### config.mk
export PLATFORM = ihp-sg13g2
export DESIGN_NAME = uart_receiver
export DESIGN_NICKNAME = d
export VERILOG_FILES = /design/src/rtl/uart_pkg.sv /design/src/rtl/uart_baud_generator.sv /design/src/rtl/uart_receiver.sv
export SDC_FILE = /design/constraint.sdc
export NUM_CORES = 1
export LEC_CHECK = 0
export ABC_AREA = 0
export BUFFER_PORTS_ARGS = -buffer_cell sg13g2_buf_2
export CAP_MARGIN = 0
export CORE_ASPECT_RATIO = 0.8
export CORE_MARGIN = 35
export CORE_UTILIZATION = 50
export CTS_BUF_LIST = sg13g2_buf_4 sg13g2_buf_8
export CTS_CLUSTER_DIAMETER = 40
export DETAILED_ROUTE_END_ITERATION = 10
export GPL_ROUTABILITY_DRIVEN = 0
export PLACE_DENSITY = 0.79
export SLEW_MARGIN = 20
export SYNTH_ARGS = -nofsm -noshare
export SYNTH_HDL_FRONTEND = slang
export SYNTH_SLANG_ARGS = --single-unit
### constraint.sdc
create_clock -name clk_i -period 2 [get_ports clk_i]
set_input_delay 0.4 -clock clk_i [delete_from_list [all_inputs] [get_ports clk_i]]
set_output_delay 0.4 -clock clk_i [all_outputs]
set_load 0.05 [all_outputs]
### src/rtl/uart_pkg.sv
// Shared UART types and constants for the receiver and the future transmitter.
// The receiver's optional majority-vote sampling is selected by UART_RX_MAJORITY_VOTE_EN.
package uart_pkg;

  localparam int UART_OVERSAMPLE = 16;

  typedef enum logic [1:0] {
    DBIT5,
    DBIT6,
    DBIT7,
    DBIT8
  } uart_data_lenght_t;

  typedef enum logic {
    STOP1,
    STOP2
  } uart_stop_bits_t;

  typedef enum logic {
    EVEN,
    ODD
  } uart_parity_mode_t;

  typedef enum logic [2:0] {
    IDLE,
    START,
    DATA,
    PARITY,
    STOP
  } uart_rx_state_t;

  // Number of data bits in a character for a given frame format.
  function automatic logic [3:0] data_len(input uart_data_lenght_t bits);
    return 4'd5 + {2'b00, bits};
  endfunction

endpackage

### src/rtl/uart_baud_generator.sv
// Oversample tick generator: counts 0..divider_i and pulses tick_o on terminal count.
// A synchronous clear realigns the tick phase to an external event such as a start edge.
module uart_baud_generator #(
  parameter int DIV_W = 15
) (
  input  logic             clk_i,
  input  logic             rst_n_i,
  input  logic             clear_i,
  input  logic [DIV_W-1:0] divider_i,
  output logic             tick_o
);

  logic [DIV_W-1:0] count;

  // Greater-or-equal keeps the counter from running the full range when the
  // divider is lowered mid-count.
  assign tick_o = (count >= divider_i) && !clear_i;

  // NOTE: sequential state uses non-blocking assignments so every flop samples
  // pre-edge values regardless of statement order.
  always_ff @(posedge clk_i or negedge rst_n_i) begin
    if (!rst_n_i) begin
      count <= '0;
    end else if (clear_i || tick_o) begin
      count <= '0;
    end else begin
      count <= count + 1'b1;
    end
  end

endmodule

### src/rtl/uart_receiver.sv
// UART RX stage: 16x oversampled serial-to-parallel receiver with runtime frame format.
// Define UART_RX_MAJORITY_VOTE_EN to decide each bit by a 3-sample majority vote.
module uart_receiver
  import uart_pkg::*;
#(
  parameter int OVERSAMPLE  = UART_OVERSAMPLE,
  parameter int SYNC_STAGES = 2
) (
  input  logic              clk_i,
  input  logic              rst_n_i,
  input  logic              uart_rx_i,
  input  logic              enable_i,
  input  logic [14:0]       clock_divider_i,
  input  uart_data_lenght_t data_bits_i,
  input  uart_stop_bits_t   stop_bits_i,
  input  uart_parity_mode_t parity_mode_i,
  input  logic              parity_enable_i,
  output logic [7:0]        data_o,
  output logic              data_valid_o,
  output logic              parity_error_o,
  output logic              frame_error_o,
  output logic              idle_o
);

  localparam int OS_W = $clog2(OVERSAMPLE);
  localparam logic [OS_W-1:0] LAST_CNT = OS_W'(OVERSAMPLE - 1);
`ifdef UART_RX_MAJORITY_VOTE_EN
  localparam logic [OS_W-1:0] VOTE_A_CNT = OS_W'(OVERSAMPLE / 2 - 2);
  localparam logic [OS_W-1:0] VOTE_B_CNT = OS_W'(OVERSAMPLE / 2 - 1);
  localparam logic [OS_W-1:0] SAMPLE_CNT = OS_W'(OVERSAMPLE / 2);
`else
  localparam logic [OS_W-1:0] SAMPLE_CNT = OS_W'(OVERSAMPLE / 2 - 1);
`endif

  uart_rx_state_t    state, state_next;
  logic [SYNC_STAGES-1:0] sync_q;
  logic              rx_sync, rx_prev;
  logic              tick;
  logic [OS_W-1:0]   os_cnt;
  logic [2:0]        bit_cnt;
  logic              stop_cnt;
  logic [7:0]        shift_q;
  logic              par_acc, par_err, frm_err;
  uart_data_lenght_t cfg_bits;
  uart_stop_bits_t   cfg_stop;
  uart_parity_mode_t cfg_parity;
  logic              cfg_par_en;
  logic [3:0]        n_bits;
  logic              bit_val, sample_now, bit_end, last_data, last_stop;
  logic              start_det, complete;

  assign rx_sync    = sync_q[SYNC_STAGES-1];
  assign n_bits     = data_len(cfg_bits);
  assign sample_now = tick && (os_cnt == SAMPLE_CNT);
  assign bit_end    = tick && (os_cnt == LAST_CNT);
  assign last_data  = ({1'b0, bit_cnt} == (n_bits - 4'd1));
  assign last_stop  = (stop_cnt == (cfg_stop == STOP2));
  assign idle_o     = (state == IDLE);

  uart_baud_generator #(.DIV_W(15)) u_baud (
    .clk_i     (clk_i),
    .rst_n_i   (rst_n_i),
    .clear_i   (start_det),
    .divider_i (clock_divider_i),
    .tick_o    (tick)
  );

  // Synchronizer presets high so reset never looks like a start edge.
  always_ff @(posedge clk_i or negedge rst_n_i) begin
    if (!rst_n_i) begin
      sync_q  <= '1;
      rx_prev <= 1'b1;
    end else begin
      sync_q  <= {sync_q[SYNC_STAGES-2:0], uart_rx_i};
      rx_prev <= rx_sync;
    end
  end

`ifdef UART_RX_MAJORITY_VOTE_EN
  logic vote_a, vote_b;

  always_ff @(posedge clk_i or negedge rst_n_i) begin
    if (!rst_n_i) begin
      vote_a <= 1'b1;
      vote_b <= 1'b1;
    end else begin
      if (tick && (os_cnt == VOTE_A_CNT)) vote_a <= rx_sync;
      if (tick && (os_cnt == VOTE_B_CNT)) vote_b <= rx_sync;
    end
  end

  assign bit_val = (vote_a & vote_b) | (vote_a & rx_sync) | (vote_b & rx_sync);
`else
  assign bit_val = rx_sync;
`endif

  always_ff @(posedge clk_i or negedge rst_n_i) begin
    if (!rst_n_i) state <= IDLE;
    else          state <= state_next;
  end

  // NOTE: every always_comb output gets a default first so no path infers a latch.
  always_comb begin
    state_next = state;
    start_det  = 1'b0;
    complete   = 1'b0;
    if (!enable_i) begin
      state_next = IDLE;
    end else begin
      case (state)
        IDLE: if (rx_prev && !rx_sync) begin
          start_det  = 1'b1;
          state_next = START;
        end
        START: begin
          if (sample_now && bit_val) state_next = IDLE;
          else if (bit_end)          state_next = DATA;
        end
        DATA:   if (bit_end && last_data) state_next = cfg_par_en ? PARITY : STOP;
        PARITY: if (bit_end) state_next = STOP;
        // Finishing at the last stop-bit sample leaves half a bit to catch a back-to-back start.
        STOP: if (sample_now && last_stop) begin
          complete   = 1'b1;
          state_next = IDLE;
        end
        default: state_next = IDLE;
      endcase
    end
  end

  always_ff @(posedge clk_i or negedge rst_n_i) begin
    if (!rst_n_i) begin
      os_cnt         <= '0;
      bit_cnt        <= '0;
      stop_cnt       <= 1'b0;
      shift_q        <= '0;
      par_acc        <= 1'b0;
      par_err        <= 1'b0;
      frm_err        <= 1'b0;
      cfg_bits       <= DBIT8;
      cfg_stop       <= STOP1;
      cfg_parity     <= EVEN;
      cfg_par_en     <= 1'b0;
      data_o         <= '0;
      data_valid_o   <= 1'b0;
      parity_error_o <= 1'b0;
      frame_error_o  <= 1'b0;
    end else begin
      data_valid_o <= complete;
      if (start_det) begin
        os_cnt     <= '0;
        bit_cnt    <= '0;
        stop_cnt   <= 1'b0;
        par_acc    <= 1'b0;
        par_err    <= 1'b0;
        frm_err    <= 1'b0;
        cfg_bits   <= data_bits_i;
        cfg_stop   <= stop_bits_i;
        cfg_parity <= parity_mode_i;
        cfg_par_en <= parity_enable_i;
      end else if (state != IDLE) begin
        if (tick) os_cnt <= os_cnt + 1'b1;
        case (state)
          DATA: begin
            if (sample_now) begin
              shift_q <= {bit_val, shift_q[7:1]};
              par_acc <= par_acc ^ bit_val;
            end
            if (bit_end) bit_cnt <= bit_cnt + 1'b1;
          end
          PARITY: if (sample_now) par_err <= bit_val ^ par_acc ^ (cfg_parity == ODD);
          STOP: begin
            if (sample_now && !bit_val) frm_err <= 1'b1;
            if (bit_end) stop_cnt <= 1'b1;
          end
          default: ;
        endcase
      end
      if (complete) begin
        data_o         <= shift_q >> (4'd8 - n_bits);
        parity_error_o <= par_err;
        frame_error_o  <= frm_err | ~bit_val;
      end
    end
  end

endmodule

==> results of run 1 <==
[per-layer routing]
| layer | vias to the layer above | part of all wire |
|---|---|---|
| Metal1 | 1226 | - |
| Metal2 | 997 | 0.53 |
| Metal3 | 23 | 0.45 |
| Metal4 | 0 | 0.017 |
| Metal5 | - | 0 |
[cells by family after synthesis]
logic type                count (synthesis)
buffers and inverters                    26
xor gates and xnor gates                 24
and+or+nand+nor                         126
muxes                                    29
AOI/OAI and AO/OA                        47
DFF                                      56
[worst paths after layout]
path	startpoint	end	depth (start not counted)	slack, ns
max	u_baud.count[7]	data_o[3]	8	0.22
min	sync_q[0]	sync_q[1]	0	0.20
max reg2reg	u_baud.count[7]	data_o[3]	8	0.22
min reg2reg	sync_q[0]	sync_q[1]	0	0.20
max in group asynchronous	rst_n_i	data_o[3]	3	1.06
min in group asynchronous	rst_n_i	u_baud.count[2]	1	0.41
[per-stage QoR]
stage               hold slack, ns   util
floorplan                    0.184      -
global placement             0.185  0.579
detailed placement           0.186  0.579
CTS                          0.199  0.592
global route                 0.204  0.592
finish                       0.198  0.592
[cell usage after synthesis, types with 7 or more instances]
| master | count |
|---|---|
| dfrbpq_1 | 56 |
| nor2_1 | 36 |
| mux2_1 | 26 |
| a21oi_1 | 19 |
| nand2_1 | 19 |
| inv_1 | 18 |
| nor2b_1 | 16 |
| o21ai_1 | 16 |
| xnor2_1 | 13 |
| nand2b_1 | 11 |
| xor2_1 | 11 |
| nand3_1 | 9 |
| and2_1 | 8 |
| nand4_1 | 8 |
| buf_1 | 7 |
[power breakdown]
part	internal [µW]	switching (µW)
logic	157	137
registers	1630	76.3
clock network	166	221
[registers in the layout, indices dropped and copies added, names as in the netlist, 2 cells and up]
register and count:
u_baud.count 15, data_o 8, shift_q 8, os_cnt 4
bit_cnt 3, state 3, cfg_bits 2, sync_q 2
[layout make-up]
class	count	area (µm²)
repair buffers	56	479
multi-input cells	226	2530
inverters	18	98.0
clock buffers	9	131
flip-flops and latches	56	2740
fillers	537	4120
==> impl_metrics.env, run 1 <==
export IMPL_synth_ff_type="dfrbpq_1"
export IMPL_final_cells=365
export IMPL_crit_buf_inv=1
export IMPL_totalWireLength_um=9170
export IMPL_drcViolationCount=0
export IMPL_slowest_stage="nor4_1"
export IMPL_wl_metal2_um=4870
export IMPL_final_hold_viol_count=0
export IMPL_synthToLayoutAreaGrowth_pct=10.0
export IMPL_status="complete, no violations"
export IMPL_io_buffers=35
export IMPL_path_max_fanout=6
export IMPL_synth_compound_area_frac=0.0874
export IMPL_cp_end_kind="register"
export IMPL_period_share=0.888
export IMPL_first_iter_violations=114
export IMPL_power_density_nw_per_um2=400
export IMPL_post_cts_resize_count=0
export IMPL_fin_ws_ns=0.223
export IMPL_required_ns=2.12
export IMPL_cts_root_buf="buf_4"
export IMPL_htree_levels=3
export IMPL_peakVddDrop_mv=4.48
export IMPL_pre_cts_ws_ns=0.0483
export IMPL_metal4WireLength_um=153
export IMPL_vias=2246
export IMPL_min_period_ns=1.78
export IMPL_grtUsagemetal4=0
export IMPL_drt_vias_per_instance=6.15
export IMPL_postLayoutCellArea_um2=5980
export IMPL_busiest_layer="Metal2"
export IMPL_synthXorXnorAreaFrac=0.0641
export IMPL_dieHeight_um=163
export IMPL_first_global_vias=2400
export IMPL_synthCells=308
export IMPL_antenna_cells=0
export IMPL_tightest_slew_ns=0.282
export IMPL_synth_area_um2=5440
export IMPL_ys_seq_area_frac=0.505
export IMPL_worst_slew_margin_rel=0.888
export IMPL_slew_violations=0
export IMPL_ys_top_cells_by_area="dfrbpq_1, mux2_1, nor2_1, xnor2_1, a21oi_1"
export IMPL_synthMuxAreaShare=0.108
export IMPL_ioPinCount=36
export IMPL_drive_gt1_frac=0.132
export IMPL_wl_metal3_um=4150
export IMPL_clk_pin_slew_worst_paths_ns=0.05
export IMPL_crit_path_start_kind="register"
export IMPL_setup_violations=0
export IMPL_postCtsSetupRepairBufs=0
export IMPL_drv_fanout=0
export IMPL_wl_per_cell_um=25.1
export IMPL_synth_seq_cells=56
export IMPL_dr_pass1_iters=4
export IMPL_slowest_delay_ns=0.24
export IMPL_track_usage=0.0420
export IMPL_grtUsagemetal2=0.102
export IMPL_use_metal3=0.0693
export IMPL_grt_max_degree=9
export IMPL_finalPower_uw=2390
export IMPL_tap_cells=0
export IMPL_leakage_uw=0.285
export IMPL_grt_pass1_wl_um=14900
export IMPL_cp_arrival_ns=1.90
export IMPL_rows=23
export IMPL_fin_skew_ns=0.00396
export IMPL_rsz0062_at_grt="false"
export IMPL_fp_dieW_um=187
export IMPL_synth_avg_cell_area_um2=17.7
export IMPL_clkSinkCount=56
export IMPL_cpMostUsedCell="nand4_1"
export IMPL_coreArea_um2=10100
export IMPL_die_area_um2=30500
export IMPL_final_common_cell="dfrbpq_1"
export IMPL_gr_total_overflow=0
export IMPL_place_inst=356
export IMPL_worstSetupPathType="reg -> reg"
export IMPL_ant_nets=0
export IMPL_hold_class="reg -> reg"
export IMPL_max_freq_mhz=563
export IMPL_start_util=0.538
export IMPL_fin_tns_setup_ns=0
export IMPL_cts_made_buffers=9
export IMPL_antenna_found_initial=0
export IMPL_holdBufCountCts=0
export IMPL_synth_top_area_share=0.505
export IMPL_synth_top_area_cell="dfrbpq_1"
export IMPL_crit_family="simple AND/OR/NAND/NOR gates"
export IMPL_final_cell_mix="dfrbpq_1, nor2_1, buf_2"
export IMPL_synth_comb_area_leader="simple AND/OR/NAND/NOR gates"
export IMPL_cts_buffer_depth=2
export IMPL_synth_simple_area_share=0.206
export IMPL_clk_latency_ns=0.24
export IMPL_yosys_warnings=1
export IMPL_yosysUniqueCellTypes=30
export IMPL_crit_chain="nor2b_1 -> nor4_1 -> nand4_1 -> a21o_1 -> a221oi_1 -> nand4_1 -> buf_1 -> mux2_1"
export IMPL_place_hpwl_um=7430
export IMPL_cts_tree="built"
export IMPL_dpl_cell_area_um2=5850
export IMPL_cap_violations=0
export IMPL_syn_num_nets=332
export IMPL_fin_nets=391
Power figures use the tool's default switching activity.
==> inputs of run 2 (changes only) <==
--- a/config.mk
+++ b/config.mk
@@ -9,13 +9,13 @@
 export BUFFER_PORTS_ARGS = -buffer_cell sg13g2_buf_2
 export CAP_MARGIN = 0
 export CORE_ASPECT_RATIO = 0.8
-export CORE_MARGIN = 35
+export CORE_MARGIN = 25
 export CORE_UTILIZATION = 50
 export CTS_BUF_LIST = sg13g2_buf_4 sg13g2_buf_8
 export CTS_CLUSTER_DIAMETER = 40
 export DETAILED_ROUTE_END_ITERATION = 10
 export GPL_ROUTABILITY_DRIVEN = 0
-export PLACE_DENSITY = 0.79
+export PLACE_DENSITY = 0.68
 export SLEW_MARGIN = 20
 export SYNTH_ARGS = -nofsm -noshare
 export SYNTH_HDL_FRONTEND = slang
==> run 2 against run 1 <==
Net effect:
- die area is 22% lower
- maximum frequency is 4.6% higher
- final cell count is 0.82% higher
- clock skew is 0.0018 ns higher
- count of clock-buffer cells in the layout stayed put
- sequential power hardly changed
- largest power group unchanged
==> impl_metrics.env, run 2 (synthesized netlist as in run 1, its figures left out) <==
export IMPL_max_freq_mhz=589
export IMPL_slowest_stage="nor4_1"
export IMPL_gr_total_overflow=0
export IMPL_rsz0062_at_grt="false"
export IMPL_tap_cells=0
export IMPL_fin_skew_ns=0.00577
export IMPL_worstSetupPathType="reg -> reg"
export IMPL_reg_top3="u_baud.count (15), data_o (8), shift_q (8)"
export IMPL_vias=2272
export IMPL_cts_root_buf="buf_4"
export IMPL_grt_pass1_wl_um=14100
export IMPL_hold_class="reg -> reg"
export IMPL_leakage_uw=0.306
export IMPL_route_top_layer_used="Metal4"
export IMPL_first_global_vias=2372
export IMPL_drive_gt1_frac=0.130
export IMPL_wl_metal3_um=4370
export IMPL_first_iter_violations=155
export IMPL_dr_pass1_iters=4
export IMPL_cp_end_kind="register"
export IMPL_fp_dieW_um=167
export IMPL_die_area_um2=23900
export IMPL_htree_levels=3
export IMPL_slew_violations=0
export IMPL_totalWireLength_um=8860
export IMPL_required_ns=2.12
export IMPL_crit_buf_inv=1
export IMPL_drt_vias_per_instance=6.17
export IMPL_worst_slew_margin_rel=0.900
export IMPL_wl_per_cell_um=24.1
export IMPL_min_period_ns=1.70
export IMPL_wl_metal2_um=4450
export IMPL_slowest_delay_ns=0.23
export IMPL_largest_reg_flops=15
export IMPL_power_density_nw_per_um2=398
export IMPL_period_share=0.849
export IMPL_cts_buffer_depth=2
export IMPL_antenna_found_initial=0
export IMPL_antenna_cells=0
export IMPL_cp_arrival_ns=1.82
export IMPL_start_util=0.518
export IMPL_grt_max_degree=9
export IMPL_timing_hold_ws_ns=0.198
export IMPL_ant_nets=0
export IMPL_place_hpwl_um=7090
export IMPL_track_usage=0.0514
export IMPL_regMostFlops="u_baud.count"
export IMPL_clk_pin_slew_worst_paths_ns=0.05
export IMPL_final_hold_viol_count=0
export IMPL_metal4WireLength_um=41
export IMPL_holdBufCountCts=0
export IMPL_final_cell_mix="dfrbpq_1, buf_2, nor2_1"
export IMPL_cts_tree="built"
export IMPL_io_buffers=35
export IMPL_rows=24
export IMPL_clkSinkCount=56
export IMPL_post_cts_resize_count=0
export IMPL_crit_path_start_kind="register"
export IMPL_status="complete, no violations"
export IMPL_crit_chain="nor2b_1 -> nor4_1 -> nand4_1 -> a21o_1 -> a221oi_1 -> nand4_1 -> buf_2 -> mux2_1"
export IMPL_cap_violations=0
export IMPL_cpMostUsedCell="nand4_1"
export IMPL_postCtsSetupRepairBufs=0
export IMPL_drcViolationCount=0
export IMPL_clk_latency_ns=0.24
export IMPL_place_inst=359
export IMPL_final_common_cell="dfrbpq_1"
export IMPL_fin_nets=394
export IMPL_tightest_slew_ns=0.251
export IMPL_fin_tns_setup_ns=0
export IMPL_path_max_fanout=8
export IMPL_coreArea_um2=10500
export IMPL_drv_fanout=0
export IMPL_ioPinCount=36
export IMPL_dieHeight_um=143
export IMPL_final_cells=368
export IMPL_peakVddDrop_mv=4.22
export IMPL_crit_family="simple AND/OR/NAND/NOR gates"
export IMPL_setup_violations=0
export IMPL_synthToLayoutAreaGrowth_pct=10.3
export IMPL_cts_made_buffers=9
==> run 2: cell count changes in the layout (fill, tap and decap cells not counted), sizes merged <==
cell	before	now
buf	65	68
==> run 2: report_power, final <==
part | total (µW) | switching (µW) | internal [µW]
Sequential | 1710 | 74.4 | 1630
Combinational | 297 | 141 | 156
Clock | 383 | 217 | 166
==> run 2: metrics by stage <==
stage                     utilization  total power, µW  instance area (µm²)  worst slack (ns)
after CTS                       0.572             2400                 6000             0.319
after detailed placement        0.559             2030                 5870             0.118
final                           0.572             2390                 6000             0.302
after floorplan                     -             1930                 5440             0.240
after global routing            0.572             2480                 6000             0.202
after global placement          0.559             2020                 5870             0.141
==> run 2: metal layers <==
| layer | global-route usage | up-vias |
|---|---|---|
| Metal1 | - | 1232 |
| Metal2 | 0.119 | 1026 |
| Metal3 | 0.0902 | 14 |
| Metal4 | 0 | 0 |
| Metal5 | 0 | - |
==> run 2: worst paths after layout <==
check,startpoint,end,slack (ns),cells past startpoint
max,u_baud.count[7],data_o[3],0.30,8
min,sync_q[0],sync_q[1],0.20,0
max reg2reg,u_baud.count[7],data_o[3],0.30,8
min reg2reg,sync_q[0],sync_q[1],0.20,0
max in group asynchronous,rst_n_i,parity_error_o,1.11,3
min in group asynchronous,rst_n_i,sync_q[0],0.36,1
==> run 2: cell type report <==
cell class | count | area [µm²]
fillers | 571 | 4500
flip-flops and latches | 56 | 2740
inverters | 18 | 98.0
multi-input cells | 226 | 2530
repair buffers | 59 | 495
clock buffers | 9 | 131
